This run uses the IHP SG13G2 PDK with a modified .lib file. The gates' delay, capacitance and power values were changed, so the results differ from those of the original IHP SG13G2. The other PDK files (.lef, .gds, wire RC) are unchanged.

$ cat src/rtl/instr_fetch_if.sv
// Fetch-side bus: instruction-memory read port, redirect request and the
// valid/ready hand-off to decode.
interface instr_fetch_if;
    logic [31:0] Address;
    logic [31:0] Instruction;
    logic        redirect_valid;
    logic [31:0] redirect_target;
    logic        if_valid;
    logic        if_ready;
    logic [31:0] if_instr;
    logic [31:0] if_pc;
    logic        fetch_fault;

    modport master (
        output Address, if_valid, if_instr, if_pc, fetch_fault,
        input  Instruction, redirect_valid, redirect_target, if_ready
    );

    modport slave (
        input  Address, if_valid, if_instr, if_pc, fetch_fault,
        output Instruction, redirect_valid, redirect_target, if_ready
    );
endinterface

$ cat src/rtl/instr_fetch.sv
// Instruction fetch unit: owns the PC, drives imem, registers one word for decode.
// Define FETCH_BOUNDS_CHECK_EN to add the IMEM_BYTES range check and FAULT state.
module instr_fetch #(
    parameter logic [31:0] RESET_PC   = 32'd0,
    parameter int unsigned IMEM_BYTES = 24
) (
    input  logic          clk,
    input  logic          reset,
    instr_fetch_if.master bus
);
    logic [31:0] pc_q, pc_d;
    logic [31:0] instr_q, instr_d;
    logic [31:0] if_pc_q, if_pc_d;
    logic        valid_q, valid_d;
    logic        halted;
    logic        can_load;
    logic        load;

    if (RESET_PC[1:0] != 2'b00 || (IMEM_BYTES % 4) != 0) begin : g_cfg_check
        $error("instr_fetch: RESET_PC and IMEM_BYTES must be word aligned");
    end

    // Output register may refill only when empty or being consumed this cycle.
    assign can_load = !bus.redirect_valid && !halted && (!valid_q || bus.if_ready);

    always_comb begin
        // NOTE: every output gets a default first so no path can infer a latch.
        pc_d    = pc_q;
        instr_d = instr_q;
        if_pc_d = if_pc_q;
        valid_d = valid_q;
        if (bus.redirect_valid) begin
            pc_d    = bus.redirect_target & ~32'd3;
            valid_d = 1'b0;
        end else if (load) begin
            instr_d = bus.Instruction;
            if_pc_d = pc_q;
            valid_d = 1'b1;
            pc_d    = pc_q + 32'd4;
        end else if (valid_q && bus.if_ready) begin
            valid_d = 1'b0;
        end
    end

    always_ff @(posedge clk or posedge reset) begin
        // NOTE: sequential state uses non-blocking assignments only.
        if (reset) begin
            pc_q    <= RESET_PC;
            instr_q <= 32'd0;
            if_pc_q <= 32'd0;
            valid_q <= 1'b0;
        end else begin
            pc_q    <= pc_d;
            instr_q <= instr_d;
            if_pc_q <= if_pc_d;
            valid_q <= valid_d;
        end
    end

    assign bus.Address  = pc_q;
    assign bus.if_valid = valid_q;
    assign bus.if_instr = instr_q;
    assign bus.if_pc    = if_pc_q;

`ifdef FETCH_BOUNDS_CHECK_EN
    typedef enum logic {ST_RUN, ST_FAULT} state_t;
    state_t state_q, state_d;
    logic   in_range;

    assign in_range        = pc_q < IMEM_BYTES;
    assign load            = can_load && in_range;
    assign halted          = (state_q == ST_FAULT);
    assign bus.fetch_fault = halted;

    always_comb begin
        state_d = state_q;
        case (state_q)
            ST_RUN:   if (can_load && !in_range) state_d = ST_FAULT;
            ST_FAULT: if (bus.redirect_valid)    state_d = ST_RUN;
            default:  state_d = ST_RUN;
        endcase
    end

    always_ff @(posedge clk or posedge reset) begin
        if (reset) state_q <= ST_RUN;
        else       state_q <= state_d;
    end
`else
    assign halted          = 1'b0;
    assign load            = can_load;
    assign bus.fetch_fault = 1'b0;
`endif
endmodule

$ cat src/flat_wrapper.sv
// flat-port wrapper written by rule: the top's interface ports become plain ports
module instr_fetch_flat 
#(
    parameter logic [31:0] RESET_PC   = 32'd0,
    parameter int unsigned IMEM_BYTES = 24
)
  (clk, reset, bus_Address, bus_if_valid, bus_if_instr, bus_if_pc, bus_fetch_fault, bus_Instruction, bus_redirect_valid, bus_redirect_target, bus_if_ready);
  instr_fetch_if bus_i ();
  input  logic clk;
  input  logic reset;
  output wire logic [$bits(bus_i.Address)-1:0] bus_Address;
  output wire logic [$bits(bus_i.if_valid)-1:0] bus_if_valid;
  output wire logic [$bits(bus_i.if_instr)-1:0] bus_if_instr;
  output wire logic [$bits(bus_i.if_pc)-1:0] bus_if_pc;
  output wire logic [$bits(bus_i.fetch_fault)-1:0] bus_fetch_fault;
  input wire logic [$bits(bus_i.Instruction)-1:0] bus_Instruction;
  input wire logic [$bits(bus_i.redirect_valid)-1:0] bus_redirect_valid;
  input wire logic [$bits(bus_i.redirect_target)-1:0] bus_redirect_target;
  input wire logic [$bits(bus_i.if_ready)-1:0] bus_if_ready;
  assign bus_Address = bus_i.Address;
  assign bus_if_valid = bus_i.if_valid;
  assign bus_if_instr = bus_i.if_instr;
  assign bus_if_pc = bus_i.if_pc;
  assign bus_fetch_fault = bus_i.fetch_fault;
  assign bus_i.Instruction = bus_Instruction;
  assign bus_i.redirect_valid = bus_redirect_valid;
  assign bus_i.redirect_target = bus_redirect_target;
  assign bus_i.if_ready = bus_if_ready;
  instr_fetch #(.RESET_PC(RESET_PC), .IMEM_BYTES(IMEM_BYTES)) u_core (.clk(clk), .reset(reset), .bus(bus_i));
endmodule
$ cat config.mk
export PLATFORM = ihp-sg13g2
export DESIGN_NAME = instr_fetch_flat
export DESIGN_NICKNAME = d
export VERILOG_FILES = /design/src/rtl/instr_fetch_if.sv /design/src/rtl/instr_fetch.sv /design/src/flat_wrapper.sv
export SDC_FILE = /design/constraint.sdc
export NUM_CORES = 1
export LEC_CHECK = 0
export BUFFER_PORTS_ARGS = -buffer_cell sg13g2_buf_2
export CELL_PAD_IN_SITES_DETAIL_PLACEMENT = 1
export CELL_PAD_IN_SITES_GLOBAL_PLACEMENT = 1
export CORE_MARGIN = 25
export CORE_UTILIZATION = 40
export DETAILED_ROUTE_END_ITERATION = 16
export LIB_FILES = /design/modified/sg13g2_stdcell_typ_1p20V_25C.lib
export PLACE_DENSITY = 0.83
export SYNTH_ARGS = -nofsm -noshare
export SYNTH_HDL_FRONTEND = slang
export SYNTH_SLANG_ARGS = --single-unit
$ cat constraint.sdc
create_clock -name clk -period 2.65 [get_ports clk]
set_input_delay 0.265 -clock clk [delete_from_list [all_inputs] [get_ports clk]]
set_output_delay 0.265 -clock clk [all_outputs]
set_load 0.02 [all_outputs]
$ cat ihp-sg13g2_excerpts/config.mk
# Excerpt of ihp-sg13g2/config.mk
# The design's config.mk overrides what is set with ?=.
export DONT_USE_CELLS += \
sg13g2_lgcp_1 \
sg13g2_sighold \
sg13g2_slgcp_1 \
sg13g2_dfrbp_2
export IO_PLACER_V ?= Metal2
export IO_PLACER_H ?= Metal3
export MIN_ROUTING_LAYER    ?= Metal2
export MAX_ROUTING_LAYER    ?= Metal5
$ cat ihp-sg13g2_excerpts/tech.lef
# Excerpt of ihp-sg13g2/lef/sg13g2_tech.lef
LAYER Metal1
  TYPE ROUTING ;
  DIRECTION HORIZONTAL ;
  PITCH 0.42 ;
  WIDTH 0.16 ;
END Metal1
LAYER Metal2
  TYPE ROUTING ;
  DIRECTION VERTICAL ;
  PITCH 0.48 ;
  WIDTH 0.20 ;
END Metal2
LAYER Metal3
  TYPE ROUTING ;
  DIRECTION HORIZONTAL ;
  PITCH 0.42 ;
  WIDTH 0.20 ;
END Metal3
LAYER Metal4
  TYPE ROUTING ;
  DIRECTION VERTICAL ;
  PITCH 0.48 ;
  WIDTH 0.20 ;
END Metal4
LAYER Metal5
  TYPE ROUTING ;
  DIRECTION HORIZONTAL ;
  PITCH 0.42 ;
  WIDTH 0.20 ;
END Metal5
# Excerpt of ihp-sg13g2/lef/sg13g2_stdcell.lef
SITE CoreSite
  CLASS CORE ;
  SIZE 0.48 BY 3.78 ;
END CoreSite
$ cat ihp-sg13g2_excerpts/setRC.tcl
# Excerpt of ihp-sg13g2/setRC.tcl
# Resistance in kohm and capacitance in pF, per um of wire. Final timing uses extracted values instead.
set_layer_rc -layer Metal2 -resistance 2.53519E-03 -capacitance 1.69121E-04
set_layer_rc -layer Metal3 -resistance 1.54329E-03 -capacitance 1.82832E-04
set_layer_rc -layer Metal4 -resistance 6.31424E-04 -capacitance 1.66454E-04
set_layer_rc -layer Metal5 -resistance 6.84051E-04 -capacitance 8.57431E-05
set_wire_rc -signal -resistance 2.07259E-03 -capacitance 1.73072E-04
set_wire_rc -clock -resistance 2.48603E-03 -capacitance 1.44812E-04
$ cat ihp-sg13g2_excerpts/modified/cells.lib
/* modified .lib: these are not the original PDK's values */
/* Excerpt of the modified library that the flow read. It holds, for a selection of cell families,
   the type with the most instances after synthesis (run 1). Some cells of the worst setup path
   after synthesis (run 1) are included. Some of that path's arcs have their delay table, with only
   the index points near the path's slews and loads. Where several tables fit an arc's edges, the
   slowest sets its delay; tables that set no delay on this path are left out. The other tables are
   samples, cut to their first index points. Everything else is left out. */
/* /design/modified/sg13g2_stdcell_typ_1p20V_25C.lib (modified) */
library (sg13g2_stdcell_typ_1p20V_25C) {
  delay_model : table_lookup;
  capacitive_load_unit (1,pf);
  leakage_power_unit : "1pW";
  time_unit : "1ns";
  voltage_unit : "1V";
  nom_voltage : 1.2;
  power_lut_template (POWER_7x7ds1) {
    variable_1 : input_transition_time;
    variable_2 : total_output_net_capacitance;
  }
  lu_table_template (TIMING_DELAY_7x7ds1) {
    variable_1 : input_net_transition;
    variable_2 : total_output_net_capacitance;
  }
  power_lut_template (passive_POWER_7x1ds1) {
    variable_1 : input_transition_time;
  }
  cell (sg13g2_a21oi_1) {
    area : 9.072;
    cell_leakage_power : 93.8711;
    pin (Y) {
      direction : "output";
      function : "!((A1*A2)+B1)";
      timing () {
        related_pin : "A1";
        timing_sense : negative_unate;
        timing_type : combinational;
        cell_rise (TIMING_DELAY_7x7ds1) {
          index_1 ("0.0186, 0.0966, 0.174");
          index_2 ("0.001, 0.0234, 0.039");
          values ( \
            "0.0548849, 0.209083, 0.314421", \
            "0.0849979, 0.24706, 0.352894", \
            "0.101482, 0.278989, 0.38617" \
          );
        }
      }
    }
    pin (A1) {
      direction : "input";
      capacitance : 0.00331531;
    }
    pin (A2) {
      direction : "input";
      capacitance : 0.00335444;
    }
    pin (B1) {
      direction : "input";
      capacitance : 0.00316612;
    }
  }
  cell (sg13g2_and4_1) {
    area : 14.5152;
    cell_leakage_power : 174.695;
    pin (X) {
      direction : "output";
      function : "(A*B*C*D)";
      timing () {
        related_pin : "A";
        timing_sense : positive_unate;
        timing_type : combinational;
        cell_rise (TIMING_DELAY_7x7ds1) {
          index_1 ("0.0186, 0.0966");
          index_2 ("0.001, 0.0234");
          values ( \
            "0.12061, 0.208449", \
            "0.152492, 0.241058" \
          );
        }
      }
    }
    pin (A) {
      direction : "input";
      capacitance : 0.00253565;
    }
    pin (B) {
      direction : "input";
      capacitance : 0.0026705;
    }
    pin (C) {
      direction : "input";
      capacitance : 0.00266557;
    }
    pin (D) {
      direction : "input";
      capacitance : 0.00267409;
    }
  }
  cell (sg13g2_buf_2) {
    area : 9.072;
    cell_leakage_power : 132.528;
    pin (X) {
      direction : "output";
      function : "A";
      timing () {
        related_pin : "A";
        timing_sense : positive_unate;
        timing_type : combinational;
        cell_rise (TIMING_DELAY_7x7ds1) {
          index_1 ("0.0186, 0.0966, 0.174");
          index_2 ("0.001, 0.0468");
          values ( \
            "0.056629, 0.127464", \
            "0.0944435, 0.16637", \
            "0.11891, 0.192333" \
          );
        }
      }
    }
    pin (A) {
      direction : "input";
      capacitance : 0.00322169;
    }
  }
  cell (sg13g2_dfrbpq_1) {
    area : 48.9888;
    cell_leakage_power : 331.835;
    pin (Q) {
      direction : "output";
      function : "IQ";
      timing () {
        related_pin : "CLK";
        timing_sense : non_unate;
        timing_type : rising_edge;
        cell_rise (TIMING_DELAY_7x7ds1) {
          index_1 ("0.0186, 0.0966");
          index_2 ("0.039, 0.0648");
          values ( \
            "0.275467, 0.350212", \
            "0.315259, 0.389632" \
          );
        }
      }
    }
    pin (CLK) {
      direction : "input";
      capacitance : 0.00227114;
      internal_power () {
        rise_power (passive_POWER_7x1ds1) {
          index_1 ("0.0186, 0.0966, 0.174");
          values ( \
            "0.0107154, 0.0103407, 0.0103663" \
          );
        }
      }
    }
    pin (D) {
      direction : "input";
      capacitance : 0.00116409;
    }
    pin (RESET_B) {
      direction : "input";
      capacitance : 0.00417106;
    }
    ff (IQ,IQN) {
      clear : "RESET_B'";
      clocked_on : "CLK";
      next_state : "D";
    }
  }
  cell (sg13g2_inv_1) {
    area : 5.4432;
    cell_leakage_power : 61.1131;
    pin (Y) {
      direction : "output";
      function : "!(A)";
      timing () {
        related_pin : "A";
        timing_sense : negative_unate;
        timing_type : combinational;
        cell_rise (TIMING_DELAY_7x7ds1) {
          index_1 ("0.0186, 0.0966, 0.174");
          index_2 ("0.001, 0.0234, 0.039");
          values ( \
            "0.0255002, 0.105272, 0.15889", \
            "0.0493934, 0.15795, 0.213704", \
            "0.0613295, 0.199677, 0.261934" \
          );
        }
      }
    }
    pin (A) {
      direction : "input";
      capacitance : 0.00352696;
    }
  }
  cell (sg13g2_mux2_1) {
    area : 18.144;
    cell_leakage_power : 165.047;
    pin (X) {
      direction : "output";
      function : "(!S*A0)+(S*A1)";
      internal_power () {
        related_pin : "S";
        rise_power (POWER_7x7ds1) {
          index_1 ("0.0186, 0.0966");
          index_2 ("0.001, 0.0234");
          values ( \
            "0.0111644, 0.0116326", \
            "0.0110521, 0.0114965" \
          );
        }
      }
    }
    pin (A0) {
      direction : "input";
      capacitance : 0.00330885;
    }
    pin (A1) {
      direction : "input";
      capacitance : 0.00343269;
    }
    pin (S) {
      direction : "input";
      capacitance : 0.00600987;
    }
  }
  cell (sg13g2_mux2_2) {
    area : 19.9584;
    pin (X) {
      direction : "output";
      function : "(!S*A0)+(S*A1)";
      timing () {
        related_pin : "S";
        timing_sense : negative_unate;
        timing_type : combinational;
        when : "(A0 * !A1)";
        cell_fall (TIMING_DELAY_7x7ds1) {
          index_1 ("0.0186, 0.0966, 0.174");
          index_2 ("0.001, 0.0468");
          values ( \
            "0.151962, 0.226626", \
            "0.183651, 0.258555", \
            "0.203893, 0.278612" \
          );
        }
      }
    }
    pin (A0) {
      direction : "input";
      capacitance : 0.00329878;
    }
    pin (A1) {
      direction : "input";
      capacitance : 0.00342157;
    }
    pin (S) {
      direction : "input";
      capacitance : 0.00600019;
    }
  }
  cell (sg13g2_nand2_1) {
    area : 7.2576;
    cell_leakage_power : 105.619;
    pin (Y) {
      direction : "output";
      function : "!(A*B)";
    }
    pin (A) {
      direction : "input";
      capacitance : 0.00268391;
    }
    pin (B) {
      direction : "input";
      capacitance : 0.00276965;
    }
  }
  cell (sg13g2_nand3_1) {
    area : 9.072;
    pin (Y) {
      direction : "output";
      function : "!(A*B*C)";
      timing () {
        related_pin : "A";
        timing_sense : negative_unate;
        timing_type : combinational;
        cell_rise (TIMING_DELAY_7x7ds1) {
          index_1 ("0.0186, 0.0966");
          index_2 ("0.001, 0.0234");
          values ( \
            "0.0197263, 0.0688281", \
            "0.0379565, 0.101923" \
          );
        }
      }
    }
    pin (A) {
      direction : "input";
      capacitance : 0.00267819;
    }
    pin (B) {
      direction : "input";
      capacitance : 0.00279883;
    }
    pin (C) {
      direction : "input";
      capacitance : 0.00277063;
    }
  }
  cell (sg13g2_nor2_1) {
    area : 7.2576;
    cell_leakage_power : 87.8989;
    pin (Y) {
      direction : "output";
      function : "!(A+B)";
      timing () {
        related_pin : "B";
        timing_sense : negative_unate;
        timing_type : combinational;
        cell_rise (TIMING_DELAY_7x7ds1) {
          index_1 ("0.0186, 0.0966, 0.174");
          index_2 ("0.001, 0.0234");
          values ( \
            "0.0411147, 0.194745", \
            "0.0676492, 0.235698", \
            "0.0819821, 0.274281" \
          );
        }
      }
    }
    pin (A) {
      direction : "input";
      capacitance : 0.00264539;
    }
    pin (B) {
      direction : "input";
      capacitance : 0.00253958;
    }
  }
  cell (sg13g2_o21ai_1) {
    area : 9.072;
    cell_leakage_power : 105.111;
    pin (Y) {
      direction : "output";
      function : "!((A1+A2)*B1)";
      timing () {
        related_pin : "A1";
        timing_sense : negative_unate;
        timing_type : combinational;
        cell_rise (TIMING_DELAY_7x7ds1) {
          index_1 ("0.0186, 0.0966, 0.174");
          index_2 ("0.001, 0.0234, 0.039");
          values ( \
            "0.0461206, 0.154303, 0.228379", \
            "0.0657903, 0.176662, 0.250934", \
            "0.07858, 0.195798, 0.270341" \
          );
        }
      }
    }
    pin (A1) {
      direction : "input";
      capacitance : 0.00380985;
    }
    pin (A2) {
      direction : "input";
      capacitance : 0.00377488;
    }
    pin (B1) {
      direction : "input";
      capacitance : 0.00362688;
    }
  }
  cell (sg13g2_or3_2) {
    area : 14.5152;
    cell_leakage_power : 153.346;
    pin (X) {
      direction : "output";
      function : "(A+B+C)";
      timing () {
        related_pin : "C";
        timing_sense : positive_unate;
        timing_type : combinational;
        cell_fall (TIMING_DELAY_7x7ds1) {
          index_1 ("0.0186, 0.0966, 0.174");
          index_2 ("0.001, 0.0468");
          values ( \
            "0.148622, 0.24064", \
            "0.178695, 0.270519", \
            "0.206154, 0.298849" \
          );
        }
      }
    }
    pin (A) {
      direction : "input";
      capacitance : 0.00305111;
    }
    pin (B) {
      direction : "input";
      capacitance : 0.00297542;
    }
    pin (C) {
      direction : "input";
      capacitance : 0.00282812;
    }
  }
  cell (sg13g2_tielo) {
    area : 7.2576;
    cell_leakage_power : 42.229;
    pin (L_LO) {
      direction : "output";
      function : "0";
    }
  }
  cell (sg13g2_xnor2_1) {
    area : 14.5152;
    cell_leakage_power : 149.971;
    pin (Y) {
      direction : "output";
      function : "!(A^B)";
      timing () {
        related_pin : "A";
        timing_sense : non_unate;
        timing_type : combinational;
        cell_rise (TIMING_DELAY_7x7ds1) {
          index_1 ("0.0186, 0.0966, 0.174");
          index_2 ("0.001, 0.0234");
          values ( \
            "0.0369893, 0.126762", \
            "0.0557177, 0.148636", \
            "0.0673521, 0.16753" \
          );
        }
      }
      internal_power () {
        related_pin : "B";
        rise_power (POWER_7x7ds1) {
          index_1 ("0.0186, 0.0966");
          index_2 ("0.001, 0.0234, 0.039");
          values ( \
            "0.0112161, 0.0111695, 0.010915", \
            "0.0107406, 0.0109629, 0.0109089" \
          );
        }
      }
    }
    pin (A) {
      direction : "input";
      capacitance : 0.00697102;
    }
    pin (B) {
      direction : "input";
      capacitance : 0.0063095;
    }
  }
}
# results with the modified .lib
==> Yosys cells after proc, flatten, opt, wreduce, memory -nomap -nowiden <==
Index checks and enable logic that the tools add are counted.
W data, S select, Z words.
{ "word_totals": {"inputBits": 68, "regBits": 97, "wordCells": 19, "out_inout_bits": 98} }
{ "op_classes": {"n_bitwise": 1, "reduce_logical": 8, "muxes": 5, "n_addsub": 1} }
{ "ops": {"columns": ["op", "count"], "rows": [
  ["$mux W32", 2],
  ["$add A32 B3 Y32 const B", 1],
  ["$mux W1", 3],
  ["$reduce_bool A3 Y1", 1],
  ["$logic_and A1 B1 Y1", 2],
  ["$logic_not A1 Y1", 2],
  ["$reduce_and A2 Y1", 1],
  ["$reduce_bool A2 Y1", 1],
  ["$logic_or A1 B1 Y1", 1],
  ["$not A1 Y1", 1]
]} }

==> Logic depth before layout (Yosys ltp) <==
Gate-level depths: netlist (run 1).
{ "logic_depth": {"depth_word": 5, "mapped_depth": 6, "depth_no_buf": 5} }

==> Least setup slack after synthesis (run 1) <==
No wires, ideal clock.
{ "synth_timing": {"kind": "register to register", "startpoint": "reg u_core.pc_q[19], in the netlist u_core.bus.Address[19]", "endpoint": "reg u_core.pc_q[31], in the netlist u_core.bus.Address[31]", "setup_ns": 0.123, "arrival_time_ns": 0.982, "t_required_ns": 2.527, "slack_ns": 1.545, "path_buffers": 0, "period_less_slack_ns": 1.105, "path_stages_with_launch": 6, "cell_sequence": "dfrbpq_1 > nand3_1 > or3_2 > nor2_1 > mux2_2 > nand3_1"} }
{ "synth_via": {"elab_chain_len": 3} }
{ "synth_rtl": {"columns": ["item", "line", "text"], "rows": [
  ["start, declared", "instr_fetch.sv:11", "logic [31:0] pc_q, pc_d;"],
  ["start signal, assigned", "instr_fetch.sv:53", "pc_q <= pc_d;"],
  ["$add A32 B3 Y32", "instr_fetch.sv:39", "pc_d = pc_q + 32'd4;"],
  ["$mux W32", "instr_fetch.sv:35", "end else if (load) begin"],
  ["$mux W32", "instr_fetch.sv:32", "if (bus.redirect_valid) begin"]
]} }
No other way between the ends. The select of a mux whose other input is x is not followed.
A chain may end at the register's enable or synchronous reset.

==> Worst setup path in the final report (run 1) <==
{ "layout_timing": {"startpoint": "reg u_core.pc_q[2], in the netlist u_core.bus.Address[2]", "endpoint": "reg u_core.pc_q[21], in the netlist u_core.bus.Address[21]"} }
Same word-level chain as after synthesis.

==> Use of the excerpt's cells after synthesis (run 1) <==
{ "synth_cells_by_type": {"columns": ["lib_cell", "count", "area_um2"], "rows": [
  ["dfrbpq_1", 93, 4556.0],
  ["mux2_1", 61, 1106.8],
  ["nand2_1", 37, 268.5],
  ["o21ai_1", 28, 254.0],
  ["xnor2_1", 23, 333.8],
  ["nand3_1", 10, 90.7],
  ["inv_1", 10, 54.4],
  ["buf_2", 9, 81.6],
  ["nor2_1", 9, 65.3],
  ["and4_1", 4, 58.1],
  ["mux2_2", 2, 39.9],
  ["a21oi_1", 2, 18.1],
  ["or3_2", 1, 14.5],
  ["tielo", 1, 7.3],
  ["other types (16)", 47, 555.2],
  ["all cells", 337, 7504.3]
]} }

==> Slew, load and delay along the worst setup path after synthesis (run 1) <==
No wires, ideal clock.
{ "synth_launch": {"kind": "register to register", "launch_clk_at_ns": 0.0000} }
{ "synth_path_arcs": {"columns": ["lib_cell", "arc", "edge_in_out", "in_slew_ns", "fanout", "load_cap_pF", "arc_delay_ns", "t_out_ns"], "rows": [
  ["dfrbpq_1", "CLK -> Q", "rise -> rise", 0.0000, 6, 0.0395, 0.2675, 0.2675],
  ["nand3_1", "A -> Y", "rise -> fall", 0.1744, 3, 0.0103, 0.1191, 0.3866],
  ["or3_2", "C -> X", "fall -> fall", 0.0997, 7, 0.0276, 0.2332, 0.6197],
  ["nor2_1", "B -> Y", "fall -> rise", 0.0805, 3, 0.0116, 0.1406, 0.7603],
  ["mux2_2", "S -> X", "rise -> fall", 0.1399, 1, 0.0026, 0.1977, 0.9580],
  ["nand3_1", "A -> Y", "fall -> rise", 0.0348, 1, 0.0012, 0.0239, 0.9818]
]} }
{ "synth_path_end": {"arrival_time_ns": 0.9818, "t_required_ns": 2.5268, "slack_ns": 1.5450} }

# results with the modified .lib
==> impl_results.md, run 1 <==
- Status: finished with violations
- Violated checks: max-fanout violations
- Placed cells: 514
- Die X: 187 µm
- Reg2Reg Depth: 7
- Drt wl/cell: 33.9 µm
- Yosys cell types: 30
- Slew HR: 0.885
- Row count: 35
- Tmin final: 1.47 ns
- # port buffers: 158
- CTS clk-pin slew, worst paths: 0.04 ns
- Unrepaired setup endpoints after global routing: no
- Worst-case clock buffer depth: 2
- Ranking of synthesized cells by area: dfrbpq_1 61%, mux2_1 15%, xnor2_1 4.4%
- Drt total wl: 18100 µm
- Max-fanout violation count: 1
- Metal4 Wirelength: 70 µm
- Antenna cells: 0
- TritonCTS clock tree: built
- Crit. End Element: register
- GRT Residual Overflow: 0
- CTS Sinks: 93
- Clock skew: 0.00327 ns
- Sequential-to-total area share from yosys stat: 0.607
- Leakage power: 401 nW
- H-tree depth: 4
- Most common cell in the netlist: dfrbpq_1
- Tap Count: 0
- Synth Register Bits: 93
- Mean Syn Cell Area: 22.3 µm²
- Vias per cell: 5.66
- CTS Hold Buffers Added: 0
- Initial antenna violation count: 0
- Fillers: 1157
- Chip height: 187 µm
- Total CTS buffers: 17
- Routed wl Metal3: 8790 µm
- CTS Root Cell: buf_4
- Post-DRT Antenna Nets: 0
- CTS resizes: 0
- Setup Total Neg Slack: 0 ns
- WHS Path Cells: 3
- Placer Congestion: 0.582
- Vias in the first global route: 3413
- Launching element type of the critical path: register
- Cells after Synth: 337
- Die area: 35000 µm²
- Pin count of the biggest net entering global routing: 17
- Post-place setup slack: 1.15 ns
- CP Max Fanout: 8
- Fin area: 9450 µm²
- Detailed Place HPWL: 14800 µm
- DR iter-0 viols: 186
- Fin. max-slew vios: 0
- Top post-synthesis cells by count: 93 x dfrbpq_1, 61 x mux2_1, 37 x nand2_1
- I/O pin count: 166
- Final #Nets: 601
- Cell Area, Synth: 7500 µm²
- Yosys warns: 1
- Number of buffers added for setup after CTS: 0
- Vias: 3022
- Placed cell area: 9030 µm²
- First-pass GRT wire length: 26500 µm
- Post-synth top area share: 0.607
- Synth Flop Type: dfrbpq_1
- Cell area power density: 375 nW/µm²
- Post-Layout Cell Count: 534
- Share of cells above drive strength 1: 0.348
- Max layer used: Metal4
- Worst Path Arrival: 1.71 ns
- Initial Utilization: 0.416
- Final Setup Violations: 0
- Fin. Hold Viols: 0
- Yosys top cell by area: dfrbpq_1
- CP Data Required Time: 2.89 ns
- Max_cap viols: 0
- Max Fclk: 681 MHz
- Post-route DRC: 0
- Peak supply drop: 3.12 mV
- Worst skew pair latency: 0.36 ns
- Hold Path Class: in -> reg
- Total track usage: 0.0691
- Final clock period utilization by the worst path: 0.554
- Area Overhead vs Synth: 25.9%
- DR pass1 iterations: 4
- Metal2 WL: 9230 µm
- Critical path start-end classification: reg -> reg
- Worst setup margin: 1.18 ns
- Core area: 18000 µm²
- Tightest Pin Transition: 0.289 ns
layer usage:
layer | up-vias | global-route usage
Metal5 | - | 0
Metal1 | 1621 | -
Metal4 | 0 | 0.000260
Metal3 | 18 | 0.117
Metal2 | 1383 | 0.164
report_power, final:
group	internal, mW	total (mW)	switching [mW]
combinational	0.280	0.555	0.275
sequential	2.04	2.13	0.0974
clock	0.517	0.852	0.334
total	2.83	3.54	0.707
sequential cells by signal (all words and copies together), names as in the netlist:
| register | count |
|---|---|
| u_core.bus.if_pc | 30 |
| u_core.bus.if_instr | 32 |
| u_core.bus.Address | 30 |
| u_core.bus.if_valid | 1 |
metrics by stage:
step | power (mW) | hold slack, ns | utilization
after floorplan | 2.45 | 0.346 | -
after global placement | 2.69 | 0.313 | 0.501
after detailed placement | 2.71 | 0.315 | 0.501
after CTS | 3.58 | 0.0242 | 0.524
after global routing | 3.68 | 0.0117 | 0.524
final | 3.54 | 0.0433 | 0.524
placed cells by master (no fill, tap or decap), types with 2 or more instances in the layout:
master	n
xnor2_1	23
buf_8	16
tielo	5
a21oi_1	2
nand2_1	37
nor4_2	5
xor2_1	5
buf_2	159
and4_1	4
nand3_1	10
nor3_1	8
nand2b_1	2
dfrbpq_1	93
buf_1	39
inv_1	10
nor4_1	2
nand4_1	4
nor2_1	9
mux2_1	61
mux2_2	2
o21ai_1	28
layout make-up:
cell class | count | area, µm² | share of cell area
Sequential cell | 93 | 4560 | 0.482
Timing Repair Buffer | 195 | 1700 | 0.180
Inverter | 10 | 54.4 | 0.00576
Clock buffer | 20 | 414 | 0.0438
Multi-Input combinational cell | 211 | 2680 | 0.284
Tie cell | 5 | 36.3 | 0.00384
final timing paths:
check                                             startpoint                                 end  slack, ns
setup / recovery           u_core.bus.Address[2]$_DFFE_PP0P_  u_core.bus.Address[21]$_DFFE_PP0P_       1.18
hold / removal                        bus_redirect_target[3]   u_core.bus.Address[3]$_DFFE_PP0P_       0.04
setup reg to reg           u_core.bus.Address[2]$_DFFE_PP0P_  u_core.bus.Address[21]$_DFFE_PP0P_       1.18
hold reg to reg             u_core.bus.if_pc[28]$_DFFE_PP0P_    u_core.bus.if_pc[28]$_DFFE_PP0P_       0.32
max in group asynchronous                              reset    u_core.bus.if_pc[18]$_DFFE_PP0P_       1.71
min in group asynchronous                              reset    u_core.bus.if_pc[30]$_DFFE_PP0P_       0.26
critical path: stages, from the launching register on:
cell and delay, ns:
dfrbpq_1 0.28, nand4_1 0.13, or3_1 0.26, buf_1 0.19, buf_1 0.18, nor3_1 0.17
xnor2_1 0.09, o21ai_1 0.04
logic make-up (layout without fill, tap and decap cells):
family,count (synthesis),in the layout,synth area share
AND/OR/NAND/NOR,88,88,0.111
AO/OA/AOI/OAI,32,32,0.0394
XOR/XNOR,28,28,0.0542
other,1,5,0.000967
flip-flops,93,93,0.607
buffers and inverters,32,225,0.0346
multiplexers,63,63,0.153
Power figures use the tool's default switching activity.
==> inputs of run 2 (changes only) <==
--- a/config.mk
+++ b/config.mk
@@ -5,14 +5,15 @@
 export SDC_FILE = /design/constraint.sdc
 export NUM_CORES = 1
 export LEC_CHECK = 0
+export ABC_AREA = 1
 export BUFFER_PORTS_ARGS = -buffer_cell sg13g2_buf_2
 export CELL_PAD_IN_SITES_DETAIL_PLACEMENT = 1
 export CELL_PAD_IN_SITES_GLOBAL_PLACEMENT = 1
 export CORE_MARGIN = 25
-export CORE_UTILIZATION = 40
+export CORE_UTILIZATION = 36
 export DETAILED_ROUTE_END_ITERATION = 16
 export LIB_FILES = /design/modified/sg13g2_stdcell_typ_1p20V_25C.lib
-export PLACE_DENSITY = 0.83
+export PLACE_DENSITY = 0.8
 export SYNTH_ARGS = -nofsm -noshare
 export SYNTH_HDL_FRONTEND = slang
 export SYNTH_SLANG_ARGS = --single-unit
==> constraint.sdc (replaced) <==
create_clock -name clk -period 1.3 [get_ports clk]
set_input_delay 0.13 -clock clk [delete_from_list [all_inputs] [get_ports clk]]
set_output_delay 0.13 -clock clk [all_outputs]
set_load 0.02 [all_outputs]
# results with the modified .lib
==> impl_results.md, run 2 <==
- Worst stage delay on the critical path: 0.21 ns (was 0.28 ns)
- Internal: 7.05 mW (was 2.83 mW)
- Synth Flop Type: dfrbpq_1 (unchanged)
- Tap Count: 0 (unchanged)
- Final #Nets: 843 (was 601)
- # port buffers: 158 (unchanged)
- Post-synth top area share: 0.595 (was 0.607)
- Crit. End Element: register (unchanged)
- Vias: 4196 (was 3022)
- Vias per cell: 5.32 (was 5.66)
- CP Max Fanout: 4 (was 8)
- CP Data Required Time: 1.51 ns (was 2.89 ns)
- GR peak layer: Metal2 (unchanged)
- Net Switching: 1.83 mW (was 707 µW)
- Launching element type of the critical path: register (unchanged)
- DR iter-0 viols: 196 (was 186)
- Peak supply drop: 18.5 mV (was 3.12 mV)
- Ranking of synthesized cells by area: dfrbpq_1 59%, mux2_1 10%, nand2_1 10% (was dfrbpq_1 61%, mux2_1 15%, xnor2_1 4.4%)
- Die area: 38400 µm² (was 35000 µm²)
- Largest register FFs: 32 (unchanged)
- Clk pwr share: 0.354 (was 0.241)
- H-tree depth: 4 (unchanged)
- Hold Path Class: in -> reg (unchanged)
- Post-DRT Antenna Nets: 0 (unchanged)
- Metal4 Wirelength: 196 µm (was 70 µm)
- Tightest Pin Transition: 0.230 ns (was 0.289 ns)
- Status: finished with violations (unchanged)
- Synth Register Bits: 93 (unchanged)
- Comb power frac: 0.157 (about the same)
- Worst-case clock buffer depth: 2 (unchanged)
- Violated checks: max-fanout violations, negative setup slack (was max-fanout violations)
- Max_cap viols: 0 (unchanged)
- Worst skew pair latency: 0.33 ns (was 0.36 ns)
- Fin. Hold Viols: 0 (unchanged)
- Fin. max-slew vios: 0 (unchanged)
- DR pass1 iterations: 4 (unchanged)
- Yosys cell types: 22 (was 30)
- Tmin final: 2.11 ns (was 1.47 ns)
- Drt wl/cell: 29.9 µm (was 33.9 µm)
- Placed cell area: 9660 µm² (was 9030 µm²)
- Drt total wl: 23600 µm (was 18100 µm)
- GRT Metal4 Usage: 0 (was 0.000260)
- Unrepaired setup endpoints after global routing: yes (was no)
- Max-fanout violation count: 1 (unchanged)
- Clock skew: 0.0115 ns (was 0.00327 ns)
- Most common cell after layout, fill and taps aside: buf_2 (unchanged)
- Yosys warns: 1 (unchanged)
- Mean Syn Cell Area: 18.0 µm² (was 22.3 µm²)
- Final Setup Violations: 19 (was 0)
- Detailed Place HPWL: 17200 µm (was 14800 µm)
- Worst min-delay path startpoint: bus_redirect_target[30] (was bus_redirect_target[3])
- Most common cell in the netlist: nand2_1 (was dfrbpq_1)
- Placer Congestion: 0.564 (was 0.582)
- Yosys top cell by area: dfrbpq_1 (unchanged)
- Post-Layout Cell Count: 788 (was 534)
- Most frequent cell on the critical path: nand4_1 (was buf_1)
- Cell area power density: 751 nW/µm² (was 375 nW/µm²)
- CTS Root Cell: buf_8 (was buf_4)
- Fin area: 11800 µm² (was 9450 µm²)
- Net Sw Frac: 0.206 (was 0.200)
- Worst Path Arrival: 2.32 ns (was 1.71 ns)
- Placed cells: 657 (was 514)
- Core area: 20800 µm² (was 18000 µm²)
- Pwr Total: 8.88 mW (was 3.54 mW)
- Chip height: 196 µm (was 187 µm)
- Final clock period utilization by the worst path: 1.62 (was 0.554)
- Worst setup margin: -0.807 ns (was 1.18 ns)
- Cells after Synth: 425 (was 337)
- Area Overhead vs Synth: 54.3% (was 25.9%)
- Total CTS buffers: 17 (unchanged)
- Vias in the first global route: 4575 (was 3413)
- Post-place setup slack: -0.773 ns (was 1.15 ns)
- Routed wl Metal3: 9770 µm (was 8790 µm)
- Crit-path slowest cell: dfrbpq_2 (was dfrbpq_1)
- Total track usage: 0.0797 (was 0.0691)
- Worst-path cell chain: buf_1, nand4_1, nor2b_2, nand4_1, nor2b_2, nand4_1, nor2b_2, nand4_1, nor2b_2, nand4_1, nor2b_2, nand4_1, nor2b_2, nand4_1, nand2_1, nand2_1, nand2_1, nand2_1 (was nand4_1, or3_1, buf_1, buf_1, nor3_1, xnor2_1, o21ai_1)
- Pin count of the biggest net entering global routing: 17 (unchanged)
- CTS Sinks: 93 (unchanged)
- GR Metal2 Demand/Resource: 0.212 (was 0.164)
- Metal3 Track Usage GR: 0.117 (about the same)
- Initial Utilization: 0.368 (was 0.416)
- Leakage power: 427 nW (was 401 nW)
- TritonCTS clock tree: built (unchanged)
- Top post-synthesis cells by count: 108 x nand2_1, 93 x dfrbpq_1, 44 x inv_1, 44 x mux2_1, 40 x nand3_1 (was 93 x dfrbpq_1, 61 x mux2_1, 37 x nand2_1)
- GRT Residual Overflow: 0 (unchanged)
- Die X: 196 µm (was 187 µm)
- Commonest cells after routing, fill and taps aside: 172 x buf_2, 131 x buf_1, 106 x nand2_1, 89 x dfrbpq_1, 61 x dlygate4sd3_1 (was 159 x buf_2, 93 x dfrbpq_1, 61 x mux2_1, 39 x buf_1, 37 x nand2_1)
- Initial antenna violation count: 0 (unchanged)
- I/O pin count: 166 (unchanged)
- Row count: 38 (was 35)
- Critical path start-end classification: reg -> reg (unchanged)
- Max Fclk: 475 MHz (was 681 MHz)
- Worst r2r src: u_core.bus.Address[4]$_DFFE_PP0P_ (was u_core.bus.Address[2]$_DFFE_PP0P_)
- Slew HR: 0.908 (was 0.885)
- Sequential share of power: 0.489 (was 0.603)
- Cell Area, Synth: 7660 µm² (was 7500 µm²)
- Metal2 WL: 13600 µm (was 9230 µm)
- Antenna cells: 0 (unchanged)
- Setup Total Neg Slack: -10.55 ns (was 0 ns)
- CTS clk-pin slew, worst paths: 0.03 ns (was 0.04 ns)
- CP startpoint: u_core.bus.Address[4]$_DFFE_PP0P_ (was u_core.bus.Address[2]$_DFFE_PP0P_)
- First-pass GRT wire length: 34500 µm (was 26500 µm)
- Sequential-to-total area share from yosys stat: 0.595 (was 0.607)
- Share of cells above drive strength 1: 0.278 (was 0.348)
- Post-route DRC: 0 (unchanged)
run 2: cell count changes in the layout (fill, tap and decap cells not counted), sizes merged, moves of 5 or more:
| cell | before | now |
|---|---|---|
| buf | 215 | 321 |
| nand2 | 38 | 109 |
| dlygate4sd3 | 0 | 61 |
| inv | 10 | 45 |
| nand3 | 10 | 40 |
| xnor2 | 23 | 2 |
| mux2 | 63 | 45 |
| nand4 | 4 | 13 |
| nor3 | 8 | 1 |
| nor4 | 7 | 0 |
| nor2b | 1 | 6 |
| xor2 | 5 | 0 |
run 2: cell families (layout without fill, tap and decap cells):
group           Yosys count  after routing  share of synthesized area
compound gates           34             34                     0.0407
other cells               1              5                   0.000948
flops                    93             93                      0.595
simple gates            182            182                      0.199
buf+inv                  68            427                     0.0540
xor+xnor                  2              2                    0.00379
mux                      45             45                      0.107
run 2: final timing paths:
check,to,slack (ns),depth (start not counted)
setup / recovery,u_core.bus.Address[30]$_DFFE_PP0P_,-0.81,18
hold / removal,u_core.bus.Address[30]$_DFFE_PP0P_,0.08,5
setup reg to reg,u_core.bus.Address[30]$_DFFE_PP0P_,-0.81,18
hold reg to reg,u_core.bus.if_pc[26]$_DFFE_PP0P_,0.28,2
max in group asynchronous,u_core.bus.if_instr[3]$_DFFE_PP0P_,0.74,4
min in group asynchronous,u_core.bus.if_pc[3]$_DFFE_PP0P_,0.09,2
run 2: critical path, delay by kind of cell, from the launching register on:
family	cells	cell delay, ns
buffers and inverters	1	0.09
and+or+nand+nor	17	1.68
DFF	1	0.21
run 2: layer usage:
| layer | up-vias | share of wire |
|---|---|---|
| Metal2 | 1978 | 0.58 |
| Metal3 | 34 | 0.41 |
| Metal4 | 0 | 0.0083 |
| Metal5 | - | 0 |
| Metal1 | 2184 | - |
run 2: through the flow:
stage	hold WS, ns	util
after detailed placement	0.265	0.464
after CTS	0.0787	0.563
after global routing	0.0808	0.568
after floorplan	0.223	-
final	0.0838	0.568
after global placement	0.263	0.464
run 2: layout make-up:
type | count | area (µm²)
clock buffers | 32 | 858
fillers | 1395 | 9000
inverters | 45 | 261
multi-input cells | 263 | 2690
flip-flops and latches | 93 | 4560
tie cells | 5 | 36.3
repair buffers | 350 | 3410
run 2: repair_timing:
action | CTS | global route
setup buffers | 34 | 13
endpoints found under the setup margin | 18 | 21
pin swaps | 4 | 4
gates resized for setup | 4 | 8
hold endpoints to repair | 61 | 0
hold buffers | 61 | 0
run 2: power groups by stage:
stage	sequential (mW)	clock, mW	combinational (mW)
final	4.34	3.14	1.39
after global routing	4.37	3.30	1.50
after CTS	4.34	3.18	1.39
after detailed placement	4.37	0	1.25
after global placement	4.34	0	1.22
after floorplan	4.55	0	0.428
